## src/rtl/bcd4_to_bin_pkg.sv

```systemverilog
// ---------------------------------------------------------------------------
// bcd4_to_bin_pkg
//
// Purpose:
//   Shared constants, state encoding and small arithmetic helpers for the
//   four-digit BCD to binary converter.  The forward converter (bcd4digit)
//   imports the same package, so both directions agree on digit width,
//   result width and the largest legal BCD digit.
//
// Contents:
//   DIGIT_W    width of one BCD digit
//   VALUE_W    width of the binary result / accumulator
//   NDIGITS    number of BCD digits converted
//   BCD_MAX    largest legal BCD digit value
//   IDX_W      width of the digit index
//   state_t    converter FSM states IDLE, X5, X2, DONE
//   times5     acc*5 built from a shift and an add
//   times2_add acc*2 + digit built from a shift and an add
// ---------------------------------------------------------------------------
package bcd4_to_bin_pkg;

    localparam int DIGIT_W = 4;
    localparam int VALUE_W = 14;
    localparam int NDIGITS = 4;
    localparam int BCD_MAX = 9;
    localparam int IDX_W   = 2;

    // Sized copies so comparisons and index tests need no width casts.
    localparam logic [DIGIT_W-1:0] BCD_MAX_D = DIGIT_W'(BCD_MAX);
    localparam logic [IDX_W-1:0]   LAST_IDX  = IDX_W'(NDIGITS - 1);

    typedef enum logic [1:0] {
        IDLE = 2'd0,
        X5   = 2'd1,
        X2   = 2'd2,
        DONE = 2'd3
    } state_t;

    // Multiply by five as (acc << 2) + acc; the result wraps at VALUE_W bits.
    function automatic logic [VALUE_W-1:0] times5(input logic [VALUE_W-1:0] acc);
        logic [VALUE_W-1:0] shifted;
        shifted = acc << 2;
        return shifted + acc;
    endfunction

    // Multiply by two and add a zero-extended digit; wraps at VALUE_W bits.
    function automatic logic [VALUE_W-1:0] times2_add(
        input logic [VALUE_W-1:0] acc,
        input logic [DIGIT_W-1:0] digit
    );
        logic [VALUE_W-1:0] shifted;
        logic [VALUE_W-1:0] digit_ext;
        shifted   = acc << 1;
        digit_ext = {{(VALUE_W - DIGIT_W){1'b0}}, digit};
        return shifted + digit_ext;
    endfunction

endpackage

```

## src/rtl/bcd4_to_bin_digit_valid.sv

```systemverilog
// ---------------------------------------------------------------------------
// bcd_digit_valid
//
// Purpose:
//   Purely combinational check that a four-bit value is a legal BCD digit
//   (0..9).  The converter instantiates one per input digit.
//
// Ports:
//   digit  in  DIGIT_W  candidate BCD digit
//   valid  out 1        high when digit <= BCD_MAX
// ---------------------------------------------------------------------------
module bcd_digit_valid
    import bcd4_to_bin_pkg::*;
(
    input  logic [DIGIT_W-1:0] digit,
    output logic               valid
);

    assign valid = (digit <= BCD_MAX_D);

endmodule

```

## src/rtl/bcd4_to_bin.sv

```systemverilog
// ---------------------------------------------------------------------------
// bcd4_to_bin
//
// Purpose:
//   Converts four BCD digits (A = thousands .. D = units) into a 14-bit
//   binary value with a fixed eight-cycle latency.  Each digit costs two
//   cycles: X5 multiplies the accumulator by five, X2 doubles it and adds
//   the next digit, which together form acc*10 + digit using only shifts
//   and adds.  Digits are captured when start is accepted so later input
//   changes cannot disturb a running conversion.
//
// Ports:
//   clk    in  1   rising-edge clock
//   rst    in  1   asynchronous active-high reset
//   start  in  1   single-cycle conversion request (accepted in IDLE/DONE)
//   A      in  4   BCD thousands digit
//   B      in  4   BCD hundreds digit
//   C      in  4   BCD tens digit
//   D      in  4   BCD units digit
//   value  out 14  binary result, registered, held in DONE
//   ready  out 1   result valid, registered
//   busy   out 1   conversion in progress, registered
//   err    out 1   last accepted input held a digit > 9, registered
// ---------------------------------------------------------------------------
module bcd4_to_bin
    import bcd4_to_bin_pkg::*;
(
    input  logic               clk,
    input  logic               rst,
    input  logic               start,
    input  logic [DIGIT_W-1:0] A,
    input  logic [DIGIT_W-1:0] B,
    input  logic [DIGIT_W-1:0] C,
    input  logic [DIGIT_W-1:0] D,
    output logic [VALUE_W-1:0] value,
    output logic               ready,
    output logic               busy,
    output logic               err
);

    // FSM state and datapath registers with their next-state values.
    state_t                     state_q, state_d;
    logic [VALUE_W-1:0]         acc_q, acc_d;
    logic [IDX_W-1:0]           idx_q, idx_d;
    logic [DIGIT_W-1:0]         dig_a_q, dig_a_d;
    logic [DIGIT_W-1:0]         dig_b_q, dig_b_d;
    logic [DIGIT_W-1:0]         dig_c_q, dig_c_d;
    logic [DIGIT_W-1:0]         dig_d_q, dig_d_d;
    logic [VALUE_W-1:0]         value_q, value_d;
    logic                       ready_q, ready_d;
    logic                       busy_q, busy_d;
    logic                       err_q, err_d;

    // Validity of the live input digits, evaluated at the accept edge.
    logic [NDIGITS-1:0]         digit_ok;
    logic                       any_bad;

    // Digit chosen by the current index and the X2 step result.
    logic [DIGIT_W-1:0]         cur_digit;
    logic [VALUE_W-1:0]         acc_x2;

    bcd_digit_valid u_valid_a (.digit(A), .valid(digit_ok[0]));
    bcd_digit_valid u_valid_b (.digit(B), .valid(digit_ok[1]));
    bcd_digit_valid u_valid_c (.digit(C), .valid(digit_ok[2]));
    bcd_digit_valid u_valid_d (.digit(D), .valid(digit_ok[3]));

    assign any_bad = ~(&digit_ok);

    // Index 0 selects the most significant digit so that repeated
    // acc*10 + digit builds the number from the thousands digit downwards.
    always_comb begin
        cur_digit = dig_a_q;
        case (idx_q)
            2'd0:    cur_digit = dig_a_q;
            2'd1:    cur_digit = dig_b_q;
            2'd2:    cur_digit = dig_c_q;
            default: cur_digit = dig_d_q;
        endcase
    end

    assign acc_x2 = times2_add(acc_q, cur_digit);

    // Next-state and output logic.  Everything holds by default; start is
    // only honoured in IDLE and DONE, so a request while busy is dropped.
    // Leaving X2 on the last digit loads value, raises ready and drops busy
    // on one edge, which keeps ready and busy mutually exclusive.
    always_comb begin
        state_d = state_q;
        acc_d   = acc_q;
        idx_d   = idx_q;
        dig_a_d = dig_a_q;
        dig_b_d = dig_b_q;
        dig_c_d = dig_c_q;
        dig_d_d = dig_d_q;
        value_d = value_q;
        ready_d = ready_q;
        busy_d  = busy_q;
        err_d   = err_q;

        case (state_q)
            IDLE, DONE: begin
                if (start) begin
                    dig_a_d = A;
                    dig_b_d = B;
                    dig_c_d = C;
                    dig_d_d = D;
                    acc_d   = '0;
                    idx_d   = '0;
                    ready_d = 1'b0;
                    busy_d  = 1'b1;
                    err_d   = any_bad;
                    state_d = X5;
                end
            end

            X5: begin
                acc_d   = times5(acc_q);
                state_d = X2;
            end

            X2: begin
                acc_d = acc_x2;
                if (idx_q == LAST_IDX) begin
                    // An invalid input reports zero rather than a
                    // meaningless partial conversion.
                    value_d = err_q ? '0 : acc_x2;
                    ready_d = 1'b1;
                    busy_d  = 1'b0;
                    state_d = DONE;
                end else begin
                    idx_d   = idx_q + 1'b1;
                    state_d = X5;
                end
            end

            default: begin
                state_d = IDLE;
            end
        endcase
    end

    // State and datapath registers; reset aborts any conversion at once.
    always_ff @(posedge clk or posedge rst) begin
        if (rst) begin
            state_q <= IDLE;
            acc_q   <= '0;
            idx_q   <= '0;
            dig_a_q <= '0;
            dig_b_q <= '0;
            dig_c_q <= '0;
            dig_d_q <= '0;
            value_q <= '0;
            ready_q <= 1'b0;
            busy_q  <= 1'b0;
            err_q   <= 1'b0;
        end else begin
            state_q <= state_d;
            acc_q   <= acc_d;
            idx_q   <= idx_d;
            dig_a_q <= dig_a_d;
            dig_b_q <= dig_b_d;
            dig_c_q <= dig_c_d;
            dig_d_q <= dig_d_d;
            value_q <= value_d;
            ready_q <= ready_d;
            busy_q  <= busy_d;
            err_q   <= err_d;
        end
    end

    assign value = value_q;
    assign ready = ready_q;
    assign busy  = busy_q;
    assign err   = err_q;

endmodule

```

## config.mk

```make
export PLATFORM = asap7
export DESIGN_NAME = bcd4_to_bin
export DESIGN_NICKNAME = d
export VERILOG_FILES = /design/src/rtl/bcd4_to_bin_pkg.sv /design/src/rtl/bcd4_to_bin_digit_valid.sv /design/src/rtl/bcd4_to_bin.sv
export SDC_FILE = /design/constraint.sdc
export NUM_CORES = 1
export LEC_CHECK = 0
export BUFFER_PORTS_ARGS = -buffer_cell BUFx2_ASAP7_75t_R
export CAP_MARGIN = 15
export CELL_PAD_IN_SITES_DETAIL_PLACEMENT = 0
export CELL_PAD_IN_SITES_GLOBAL_PLACEMENT = 1
export CORE_MARGIN = 1
export CORE_UTILIZATION = 48
export CORNER = WC
export CTS_CLUSTER_SIZE = 40
export DETAILED_ROUTE_END_ITERATION = 12
export PLACE_DENSITY_LB_ADDON = 0.25
export SLEW_MARGIN = 10
export SYNTH_ARGS = -nofsm -noshare
export SYNTH_HDL_FRONTEND = slang
export SYNTH_HIERARCHICAL = 1
export SYNTH_MINIMUM_KEEP_SIZE = 0
export SYNTH_SLANG_ARGS = --single-unit
```

## constraint.sdc

```tcl
# times in ps, capacitances in fF
create_clock -name clk -period 820 [get_ports clk]
set_clock_uncertainty 10 [all_clocks]
set_input_delay 41 -clock clk [delete_from_list [all_inputs] [get_ports clk]]
set_output_delay 41 -clock clk [all_outputs]
set_load 10 [all_outputs]
```

# Word-level counts from Yosys, hierarchy flattened
# Cells that the tools add are included.
[op_classes] addsub=3 multipliers=0 div=0 n_lt_le_gt_ge=4 n_eq_ne=9 shifts=0 n_mux=16 bitwise=1 reduce_logical=9
[ops] cell="$pmux 14 s3" count=1
[ops] cell="$mux 14" count=2
[ops] cell="$le 4x4->1 const B" count=4
[ops] cell="$add 14x14->14" count=1
[ops] cell="$add 14x4->14" count=1
[ops] cell="$pmux 4 s3" count=1
[ops] cell="$eq 2x2->1 const B" count=4
[ops] cell="$mux 2" count=4
[ops] cell="$ne 2x2->1 const B" count=3
[ops] cell="$pmux 2 s3" count=1
[ops] cell="$reduce_and 3->1" count=2
[ops] cell="$eq 2x1->1 const B" count=2
[ops] cell="$logic_not 2->1" count=2
[ops] cell="$mux 1" count=4
[ops] cell="$pmux 1 s2" count=2
[ops] cell="$pmux 2 s2" count=1
[ops] cell="$reduce_and 2->1" count=2
[ops] cell="$reduce_and 4->1" count=1
[ops] cell="$add 2x1->2 const B" count=1
[ops] cell="$reduce_bool 2->1" count=1
[ops] cell="$reduce_or 2->1" count=1
[ops] cell="$not 1->1" count=1
[word_totals] regBits=51 latch_bits=0 mem_bits_rw=0 romBits=0 n_memories=0

# Depth between registers and ports, before layout
# Gate-level depths: netlist of run 1.
[depth] depth_word=4 depth_mapped=14 depth_no_buf=13

# Hierarchy
# The synthesis of run 1 kept the hierarchy.
[by_module_without_submodules] module="bcd4_to_bin" instances=1 cells_per_inst=339 area_per_inst_um2=47.370 seq_area_each_um2=18.954
[by_module_without_submodules] module="bcd_digit_valid" instances=4 cells_per_inst=1 area_per_inst_um2=0.117 seq_area_each_um2=0.000

# Least setup slack after synthesis of run 1
# OpenSTA, ideal clock, no wires.
[synth_timing] path_type="reg-to-reg" from="register acc_q[3]" to="register acc_q[11]" setup_time_ps=11.9 t_arrival_ps=653.9 setup_slack_ps=144.2 stages_incl_launch_ff=15 path_buffers=1 synth_period_minus_slack_ps=675.8 path_cell_list="DFFASRHQNx1 -> BUFx2 -> INVx1 -> FAx1 -> MAJx2 -> MAJx2 -> INVx1 -> FAx1 -> MAJx2 -> AO21x1 -> OA211x2 -> AOI211x1 -> XNOR2x2 -> AO32x1 -> AO21x1"
[synth_via] elab_chain_cells=2 word_cells_on_any_way=3 classes_between="2 x add/sub; 1 x mux"
[synth_rtl] element="from (decl)" line_no="bcd4_to_bin.sv:43" rtl="logic [VALUE_W-1:0] acc_q, acc_d;"
[synth_rtl] element="from (signal assigned)" line_no="bcd4_to_bin.sv:146" rtl="acc_q <= '0;"
[synth_rtl] element="from (signal assigned)" line_no="bcd4_to_bin.sv:158" rtl="acc_q <= acc_d;"
[synth_rtl] element="$add 14x4->14 or $add 14x14->14 (tied branches)" line_no="bcd4_to_bin_pkg.sv:55, bcd4_to_bin_pkg.sv:43"
[synth_rtl] element="$pmux 14 s3 (*)" line_no="bcd4_to_bin.sv:100" rtl="case (state_q)"
# Every way passes the cells marked *; elsewhere a longest branch is shown, timed or not.
# A chain may end at the register's enable or synchronous reset.

# Worst setup path after layout of run 1
[layout_timing] from="register acc_q[1]" to="register acc_q[11]"
# The elaborated chain is that of the path after synthesis.

==> qor.txt, run 1 <==
DETAILED ROUTING
------------------------------------------------------------------------------------------
Average vias per placed instance                                                     6.555
Number of antenna-violating nets in the routed design                                    0
Initial DRC Count                                                                       60
Vias                                                                                  3402
DRC errors left                                                                          0
Count of TritonRoute iterations in the first routing pass                                4
DRT Wirelength                                                                      905 µm
Average wire per cell in the routed design                                        1.744 µm

PLACEMENT
------------------------------------------------------------------------------------------
Count of input and output buffers                                                       35
Final Wtd Congestion                                                                0.5379
Half-perimeter wire length after placement                                        689.9 µm
Pre-CTS setup slack                                                               110.3 ps

DIE
------------------------------------------------------------------------------------------
Starting utilization of the core area                                               49.53%
Row Count                                                                               36
Ports placed on the boundary                                                            36
Width of the chip                                                                 11.98 µm
Vert. Die Dim                                                                     11.98 µm
Placeable Area                                                                   96.58 µm²
Die Outline Area                                                                 143.6 µm²

TIMING
------------------------------------------------------------------------------------------
Achievable Freq                                                                   1404 MHz
Tcrit/Tclk final                                                                    86.84%
Fin. Hold Viols                                                                          0
Shortest clock period the worst path allows after layout                          712.1 ps
Setup-failing EPs final                                                                  0
Actual transition at the worst max-transition pin                                 210.4 ps
Relative slew slack                                                                 34.25%
Worst Setup Slack, final                                                          107.9 ps
Unrepaired setup endpoints after global routing                                         no
Max Slew Vio Count                                                                       0
Total negative slack                                                                  0 ps

SYNTHESIS
------------------------------------------------------------------------------------------
Post-synthesis simple-gate area fraction                                            15.18%
Mapped Cells                                                                           343
Flop and latch count out of synthesis                                                   50
Mapped Area                                                                      47.84 µm²
Synthesized area per cell                                                       0.1395 µm²
Compound-cell area share of the yosys netlist                                       25.54%
Most instantiated flip-flop cell in the synthesis netlist                      DFFASRHQNx1
Combinational family with the most area after synthesis                       compound AO/OA/AOI/OAI gates
Async S/R FF share, synth                                                           100.0%
Yosys warnings                                                                          36
Cell variety after synth                                                                34
Xor and xnor fraction of the mapped netlist area                                    8.077%
Share of synthesized cell area in full adder, half adder and majority cells         3.353%
Share of the yosys chip area belonging to registers                                 39.62%

WORST SETUP PATH
------------------------------------------------------------------------------------------
Startpoint of the most critical setup path                                        acc_q[1]
Largest stage delay, worst path                                                     130 ps
Most frequent CP cell                                                                MAJx2
CP max stage cell                                                              DFFASRHQNx1
WP data arrival                                                                     792 ps
CP Data Required Time                                                               900 ps
Sort of element at the start of the critical path                                     flop
Largest delay share family, worst path                                         adder cells
Buffers and inverters on the worst path                                                  2
Cells traversed along the worst timing path                                   INVx1 > FAx1 > MAJx2 > MAJx2 > INVx1 > FAx1 > MAJx2 > AO21x1 > OA211x2 > AOI211x1 > XNOR2x2 > AO32x1 > AO21x1
Reg2reg start                                                                     acc_q[1]
Worst setup path category                                                     flop to flop
Crit Path Max Fanout                                                                     3
Category of the worst setup path capture point                                        flop

GLOBAL ROUTE
------------------------------------------------------------------------------------------
Grt total ovfl                                                                           0
Vias in the first global route                                                        3200
First-pass GRT wire length                                                         1505 µm
Global-route usage over all layers                                                  7.867%
Pin count of the biggest net entering global routing                                    33

POWER
------------------------------------------------------------------------------------------
Power density over cell area                                                   7681 nW/µm²
Worst IR Drop VDD                                                                 2.478 mV
P_leak                                                                            520.4 nW

CLOCK NETWORK
------------------------------------------------------------------------------------------
Cells resized by post-CTS repair                                                         0
Max Buffers Root-to-Sink                                                                 2
Clk sinks                                                                               50
Count of hold-fix buffers inserted at cts                                               30
Post-CTS setup buffer count                                                              0
Clock Root Buffer                                                                    BUFx2
Clock latency at the later pin of the worst-skew pair                                87 ps
Clock tree from TritonCTS                                                            built
Clock buffers created by TritonCTS                                                       5
Total number of H-tree levels                                                            2
Clock Pin Slew Worst Setup and Hold Paths                                            74 ps

WORST HOLD PATH
------------------------------------------------------------------------------------------
Type of the tightest min-delay check                                          input pin to flop
Worst hold start                                                                     start

FINISH
------------------------------------------------------------------------------------------
FF/Latch Area                                                                    18.95 µm²
Multi-input gate area in the final layout                                        24.95 µm²
Net count, final                                                                       469
Number of diodes                                                                         0
Synth-to-Final Area Change                                                          17.77%
Filler instances                                                                       554
Proportion of layout cells with a drive suffix above 1                              38.26%

STATUS
------------------------------------------------------------------------------------------
Status                                                                           completed

RUN
------------------------------------------------------------------------------------------
Number of maximum-capacitance violations                                                 0

## cell type report
type / count / area share, %
repair buffers: 70 / 9.058
tie cells: 50 / 3.882
clock inverters: 2 / 0.6988
flip-flops and latches: 50 / 33.64
inverters: 48 / 3.753
clock buffers: 6 / 0.9576
well taps: 72 / 3.727
multi-input cells: 221 / 44.28
## cells in the final DEF, fill, tap and decap left out, drive strengths merged
cell type and count:
AOI22 2, FA 4, CKINVDC 1, OR4 2
MAJ 6, TIEHI 50, AND5 1, AND2 8
OA21 33, AO22 5, OR5 1, DFFASRHQN 50
AO32 3, NAND2 25, AO21 18, AND4 4
XNOR2 18, AO221 1, AO211 1, AOI211 3
OA211 12, AND3 11, INV 49, BUF 76
NOR2 7, OAI21 9, XOR2 6, OAI22 10
OR2 8, OR3 13, AOI21 10
## power by group
| group | internal (mW) | switching (mW) |
|---|---|---|
| logic | 0.136 | 0.140 |
| clock network | 0.00948 | 0.0190 |
| registers | 0.0921 | 0.0355 |
| total | 0.237 | 0.195 |
## worst min-delay path, delay by kind of cell
| family | cells | cell delay (ps) |
|---|---|---|
| and+or+nand+nor | 1 | 11 |
| buffers and inverters | 2 | 55 |
| AOI/OAI and AO/OA | 1 | 33 |
## logic make-up after synthesis
group                      count (synthesis)
and+or+nand+nor                           80
AOI/OAI and AO/OA                        107
buffers and inverters                     71
xor gates and xnor gates                  24
adders and majority gates                 10
other                                      1
DFF                                       50
## synthesized netlist by cell type (all sizes together) (8+ instances only)
cell type,number,area [µm²]
XNOR2,18,2.901
OAI21,9,1.050
OA211,12,1.400
NAND2,25,2.187
OR2,8,0.6998
DFFASRHQN,50,18.95
AND2,8,0.6998
OAI22,10,1.458
OA21,33,3.368
INV,48,2.100
AO21,18,1.575
OR3,13,1.137
BUF,23,1.793
AND3,11,1.079
AOI21,10,1.166
## registers in the layout, indices dropped and copies added (netlist names)
register	flops
dig_a_q	4
state_q	2
dig_b_q	4
dig_d_q	4
err	1
ready	1
value	14
acc_q	13
busy	1
dig_c_q	4
idx_q	2
## metrics by stage
stage | area, µm² | std cells | utilization [%] | hold slack (ps) | power [mW]
after floorplan | 49.98 | 392 | - | 45.85 | 0.3761
after global placement | 53.22 | 481 | 55.10 | 71.37 | 0.4019
after detailed placement | 53.22 | 481 | 55.10 | 71.42 | 0.4040
after CTS | 56.34 | 519 | 58.33 | 3.707 | 0.4341
after global routing | 56.34 | 519 | 58.33 | 4.775 | 0.4497
final | 56.34 | 519 | 58.33 | 5.041 | 0.4327
## final timing paths
| kind | to | slack (ps) | cells past startpoint |
|---|---|---|---|
| setup / recovery | acc_q[11] | 108 | 13 |
| hold / removal | state_q[1] | 5 | 4 |
| setup reg to reg | acc_q[11] | 108 | 13 |
| hold reg to reg | value[13] | 69 | 1 |
| max in group asynchronous | dig_a_q[2] | 602 | 5 |
| min in group asynchronous | value[8] | 9 | 4 |
## metal layers
layer	up-vias	share of wire, %	wire (µm)	GRT usage (%)
M7	-	0	0	0
M6	0	0	0	0
M5	0	2.3	21	1.712
M4	28	5.3	48	1.711
M3	142	55	495	17.94
M2	1932	37	339	16.49
M1	1300	-	-	-
No activity file was read; power rests on OpenSTA's default activity.
==> inputs of run 2 (changes only) <==
Settings changed: MAX_ROUTING_LAYER set to M5.
==> qor.txt, run 2 (same netlist as run 1, synthesis figures left out) <==
TIMING
-------------------------------------------------------------------------------------
Total negative slack                                                             0 ps
Unrepaired setup endpoints after global routing                                    no
Setup-failing EPs final                                                             0
Max Slew Vio Count                                                                  0
Fin. Hold Viols                                                                     0
Shortest clock period the worst path allows after layout                     710.3 ps
Tightest hold margin                                                         4.821 ps
Achievable Freq                                                              1408 MHz
Worst Setup Slack, final                                                     109.7 ps
Tcrit/Tclk final                                                               86.63%
Relative slew slack                                                            29.96%
Actual transition at the worst max-transition pin                            224.1 ps

CLOCK NETWORK
-------------------------------------------------------------------------------------
Clock Pin Slew Worst Setup and Hold Paths                                       73 ps
Max Buffers Root-to-Sink                                                            2
Clock Root Buffer                                                               BUFx2
Clk sinks                                                                          50
Total number of H-tree levels                                                       2
Clock tree from TritonCTS                                                       built
Cells resized by post-CTS repair                                                    0
Clock buffers created by TritonCTS                                                  5
Post-CTS setup buffer count                                                         0
Clock latency at the later pin of the worst-skew pair                           87 ps

DIE
-------------------------------------------------------------------------------------
Ports placed on the boundary                                                       36
Placeable Area                                                              96.58 µm²
Starting utilization of the core area                                          49.53%
Die Outline Area                                                            143.6 µm²
Vert. Die Dim                                                                11.98 µm
Width of the chip                                                            11.98 µm
Row Count                                                                          36

WORST SETUP PATH
-------------------------------------------------------------------------------------
CP max stage cell                                                         DFFASRHQNx1
Count of cell instances traversed by the critical path                             13
Sort of element at the start of the critical path                                flop
Slack of the worst reg-to-reg path                                             110 ps
Cells traversed along the worst timing path                              INVx1 > FAx1 > MAJx2 > MAJx2 > INVx1 > FAx1 > MAJx2 > AO21x1 > OA211x2 > AOI211x1 > XNOR2x2 > AO32x1 > AO21x1
Worst flop-to-flop path endpoint                                            acc_q[11]
Reg2reg start                                                                acc_q[1]
Most frequent CP cell                                                           MAJx2
Crit Path Max Fanout                                                                3
Largest delay share family, worst path                                    adder cells
Category of the worst setup path capture point                                   flop
Buffers and inverters on the worst path                                             2
Worst setup path category                                                flop to flop
WP data arrival                                                                789 ps
Largest stage delay, worst path                                                130 ps
CP Data Required Time                                                          898 ps
Worst Reg-to-Reg Cells                                                             13

DETAILED ROUTING
-------------------------------------------------------------------------------------
Average vias per placed instance                                                6.464
Highest metal layer with signal wires                                              M5
DRT Wirelength                                                                 895 µm
Initial DRC Count                                                                  52
Average wire per cell in the routed design                                   1.724 µm
Number of antenna-violating nets in the routed design                               0
Count of TritonRoute iterations in the first routing pass                           2
Routed wire length on M4                                                        50 µm
Vias                                                                             3355
DRC errors left                                                                     0
Sum of routed wire segments on M2                                              339 µm
Wire length on M3                                                              486 µm

POWER
-------------------------------------------------------------------------------------
Int Pwr                                                                      237.3 µW
Switching power of the nets                                                  193.6 µW
Power density over cell area                                              7657 nW/µm²
Share of total power consumed by net switching                                 44.87%
Worst IR Drop VDD                                                            2.697 mV
Clock network fraction of design power                                           6.6%
Share of power burned in combinational logic                                    63.8%
Sequential share of power                                                       29.6%
Overall Power                                                                431.4 µW
P_leak                                                                       520.4 nW

GLOBAL ROUTE
-------------------------------------------------------------------------------------
Global-route usage over all layers                                             10.21%
First-pass GRT wire length                                                    1505 µm
Vias in the first global route                                                   3210
Pin count of the biggest net entering global routing                               33
Grt total ovfl                                                                      0

FINISH
-------------------------------------------------------------------------------------
Number of diodes                                                                    0
Number of flip-flops in the largest register                                       14
Filler instances                                                                  547
Synth-to-Final Area Change                                                     17.77%
Proportion of layout cells with a drive suffix above 1                         38.26%
Multi-input gate area in the final layout                                   24.95 µm²
Most frequent standard cell in the layout excluding fill and tap cells          BUFx2
Most used cells in the layout excluding fill and tap cells               75 x BUFx2, 50 x DFFASRHQNx1, 50 x TIEHIx1
Final Cell Area                                                             56.34 µm²
FF/Latch Area                                                               18.95 µm²
Net count, final                                                                  469

WORST HOLD PATH
-------------------------------------------------------------------------------------
Type of the tightest min-delay check                                     input pin to flop
Number of cells on the worst hold path                                              4
Worst hold start                                                                start
Destination of the worst hold path                                         state_q[1]

PLACEMENT
-------------------------------------------------------------------------------------
Final Wtd Congestion                                                           0.5860
Half-perimeter wire length after placement                                   683.8 µm
Instance area at placement                                                  53.22 µm²
Pre-CTS setup slack                                                          113.3 ps
Count of input and output buffers                                                  35

STATUS
-------------------------------------------------------------------------------------
Status                                                                      completed

RUN
-------------------------------------------------------------------------------------
Number of maximum-capacitance violations                                            0

[run 2: cell counts in the layout (fill, tap and decap cells not counted)]
No cell type changed its count.
[run 2: how the worst max path moves through the flow]
stage              from        end  slack, ps
2_1_floorplan  acc_q[3]  acc_q[11]        144
3_3_place_gp   acc_q[2]  acc_q[11]        119
3_5_place_dp   acc_q[2]  acc_q[11]        113
4_1_cts        acc_q[1]  acc_q[11]        110
5_1_grt        acc_q[2]  acc_q[11]         90
6_report       acc_q[1]  acc_q[11]        110
[run 2: layout make-up]
cell class | count | area share [%]
Tap cell | 72 | 3.727
Sequential cell | 50 | 33.64
Clock inverter | 2 | 0.6988
Multi-Input combinational cell | 221 | 44.28
Tie cell | 50 | 3.882
Timing Repair Buffer | 70 | 9.058
Clock buffer | 6 | 0.9576
Inverter | 48 | 3.753
[run 2: metal layers]
metal | vias to the layer above | global-route usage, %
M7 | - | -
M2 | 1899 | 16.87
M5 | 0 | 1.431
M3 | 130 | 17.76
M4 | 26 | 1.683
M1 | 1300 | -
M6 | 0 | -
[run 2: through the flow]
step | util (%) | cells
final | 58.33 | 519
after global routing | 58.33 | 519
after CTS | 58.33 | 519
after detailed placement | 55.10 | 481
after global placement | 55.10 | 481
after floorplan | - | 392
[run 2: power groups by stage]
stage	logic (mW)	registers [mW]	clock network (mW)
after CTS	0.276	0.128	0.0293
final	0.275	0.128	0.0284
after global placement	0.272	0.129	0
after global routing	0.288	0.131	0.0304
after detailed placement	0.274	0.130	0
after floorplan	0.267	0.109	0
[run 2: worst reg2reg max path, delay by kind of cell, from the launching register on]
kind,cells,stage delay (ps)
DFF,1,130
adders and majority gates,5,237
AOI/OAI and AO/OA,5,201
xor gates and xnor gates,1,61
buffers and inverters,2,75
[run 2: what timing repair did]
| item | 4_1_cts | 5_1_grt |
|---|---|---|
| endpoints found under the setup margin | 0 | 0 |
| endpoints found under the hold margin | 38 | 0 |
| hold buffers | 30 | 0 |
==> inputs of run 3 (changes only) <==
--- a/config.mk
+++ b/config.mk
@@ -16,5 +16,5 @@
 export DETAILED_ROUTE_END_ITERATION = 12
 export MAX_ROUTING_LAYER = M5
-export PLACE_DENSITY_LB_ADDON = 0.25
+export PLACE_DENSITY_LB_ADDON = 0.08
 export SLEW_MARGIN = 10
 export SYNTH_ARGS = -nofsm -noshare
--- a/constraint.sdc
+++ b/constraint.sdc
@@ -4,3 +4,3 @@
 set_input_delay 41 -clock clk [delete_from_list [all_inputs] [get_ports clk]]
 set_output_delay 41 -clock clk [all_outputs]
-set_load 10 [all_outputs]
+set_load 1 [all_outputs]
==> qor.txt, run 3 (same netlist as run 1, synthesis figures left out) <==
STATUS
-------------------------------------------------------------------------------------
Status                                                                      completed

DIE
-------------------------------------------------------------------------------------
Width of the chip                                                            11.98 µm
Die Outline Area                                                            143.6 µm²
Ports placed on the boundary                                                       36
Row Count                                                                          36
Placeable Area                                                              96.58 µm²
Vert. Die Dim                                                                11.98 µm
Starting utilization of the core area                                          49.53%

FINISH
-------------------------------------------------------------------------------------
Multi-input gate area in the final layout                                   24.95 µm²
Filler instances                                                                  568
Most frequent standard cell in the layout excluding fill and tap cells          BUFx2
Number of cells in the finished layout apart from fillers                         518
FF/Latch Area                                                               18.95 µm²
Most used cells in the layout excluding fill and tap cells               75 x BUFx2, 50 x DFFASRHQNx1, 50 x TIEHIx1
Net count, final                                                                  469
Number of diodes                                                                    0
Synth-to-Final Area Change                                                     17.25%
Number of flip-flops in the largest register                                       14
Post-layout utilization of the core                                            58.08%
Proportion of layout cells with a drive suffix above 1                         38.12%

CLOCK NETWORK
-------------------------------------------------------------------------------------
Clock Pin Slew Worst Setup and Hold Paths                                       74 ps
Cells resized by post-CTS repair                                                    0
Clock Root Buffer                                                               BUFx2
Clock tree from TritonCTS                                                       built
Clock latency at the later pin of the worst-skew pair                           89 ps
Clock buffers created by TritonCTS                                                  5
Total number of H-tree levels                                                       2
Clk sinks                                                                          50
Max Buffers Root-to-Sink                                                            2

POWER
-------------------------------------------------------------------------------------
Power density over cell area                                              7206 nW/µm²
P_leak                                                                       520.5 nW
Worst IR Drop VDD                                                            2.213 mV
Overall Power                                                                404.2 µW

GLOBAL ROUTE
-------------------------------------------------------------------------------------
Vias in the first global route                                                   3173
Grt total ovfl                                                                      0
Pin count of the biggest net entering global routing                               32
Global-route usage over all layers                                             10.38%
First-pass GRT wire length                                                    1512 µm

WORST HOLD PATH
-------------------------------------------------------------------------------------
Type of the tightest min-delay check                                     input pin to asynchronous set/reset pin

RUN
-------------------------------------------------------------------------------------
Number of maximum-capacitance violations                                            0

TIMING
-------------------------------------------------------------------------------------
Fin. Hold Viols                                                                     0
Setup-failing EPs final                                                             0
Tcrit/Tclk final                                                               88.10%
Shortest clock period the worst path allows after layout                     722.4 ps
Unrepaired setup endpoints after global routing                                    no
Achievable Freq                                                              1384 MHz
Relative slew slack                                                            34.60%
Total negative slack                                                             0 ps
Actual transition at the worst max-transition pin                            209.3 ps
Max Slew Vio Count                                                                  0

DETAILED ROUTING
-------------------------------------------------------------------------------------
Number of antenna-violating nets in the routed design                               0
Initial DRC Count                                                                  32
Average vias per placed instance                                                6.446
Count of TritonRoute iterations in the first routing pass                           4
DRC errors left                                                                     0
DRT Wirelength                                                                 924 µm
Average wire per cell in the routed design                                   1.784 µm
Vias                                                                             3339

PLACEMENT
-------------------------------------------------------------------------------------
DP Cell Count                                                                     481
Count of input and output buffers                                                  35
Final Wtd Congestion                                                           0.5889
Half-perimeter wire length after placement                                   686.4 µm

WORST SETUP PATH
-------------------------------------------------------------------------------------
CP Data Required Time                                                          900 ps
CP max stage cell                                                         DFFASRHQNx1
Crit Path Max Fanout                                                                8
Most frequent CP cell                                                           MAJx2
Worst setup path category                                                flop to flop
Category of the worst setup path capture point                                   flop
Sort of element at the start of the critical path                                flop
Cells traversed along the worst timing path                              NOR2x1 > FAx1 > MAJx2 > MAJx2 > INVx1 > FAx1 > MAJx2 > AO21x1 > OA211x2 > AOI211x1 > XNOR2x2 > AO32x1 > AO21x1
Largest stage delay, worst path                                                147 ps
WP data arrival                                                                802 ps

## run 3: cell count changes in the layout (fill, tap and decap cells not counted)
cell	change
BUFx10	+1
CKINVDCx5p33	-1
INVx3	-1
INVx6	+1
BUFx8	-1
## run 3: final timing paths
kind	from	to	slack, ps	depth (start not counted)
min in group clk	C[0]	dig_c_q[0]	11	4
max reg2reg	acc_q[2]	acc_q[11]	98	13
max	acc_q[2]	acc_q[11]	98	13
max in group asynchronous	rst	acc_q[2]	601	5
min	rst	value[13]	9	4
min reg2reg	value[8]	value[8]	69	1
## run 3: stage by stage
stage	cell area [µm²]	setup WS, ps	hold slack [ps]
floorplan	49.98	144.2	45.85
global placement	53.22	118.1	71.24
detailed placement	53.22	107.5	71.80
CTS	56.02	98.63	0.5474
global route	56.09	79.19	6.426
finish	56.09	97.61	9.232
## run 3: repair_timing
action | 4_1_cts | 5_1_grt
endpoints found under the setup margin | 0 | 0
endpoints found under the hold margin | 39 | 1
setup buffers | 0 | 0
hold buffers | 29 | 1
## run 3: metal layers
metal	up-vias	wire length [µm]	global-route usage [%]
M1	1298	-	-
M2	1891	342	16.59
M3	125	521	18.61
M4	25	43	1.466
M5	0	16	1.599
M6	0	0	-
M7	-	0	-
## run 3: cell type report
class | count | share of cell area (%)
clock buffer | 6 | 1.014
clock inverter | 1 | 0.2080
tap | 72 | 3.743
timing repair buffer | 70 | 9.098
sequential | 50 | 33.79
multi-input combinational | 221 | 44.48
tie | 50 | 3.899
inverter | 48 | 3.769
## run 3: where the power goes
| part | internal (mW) | switching, mW | leakage (nW) |
|---|---|---|---|
| Combinational | 0.135 | 0.112 | 393 |
| Clock | 0.00978 | 0.0188 | 11.1 |
| Sequential | 0.0921 | 0.0357 | 116 |
| Total | 0.237 | 0.166 | 521 |
## run 3: critical path: cells and delay by family (launching register included)
| kind | cells | cell delay [ps] |
|---|---|---|
| fa+ha+maj | 5 | 238 |
| compound gates | 5 | 201 |
| flops | 1 | 147 |
| xor+xnor | 1 | 62 |
| simple gates | 1 | 36 |
| buf+inv | 1 | 30 |
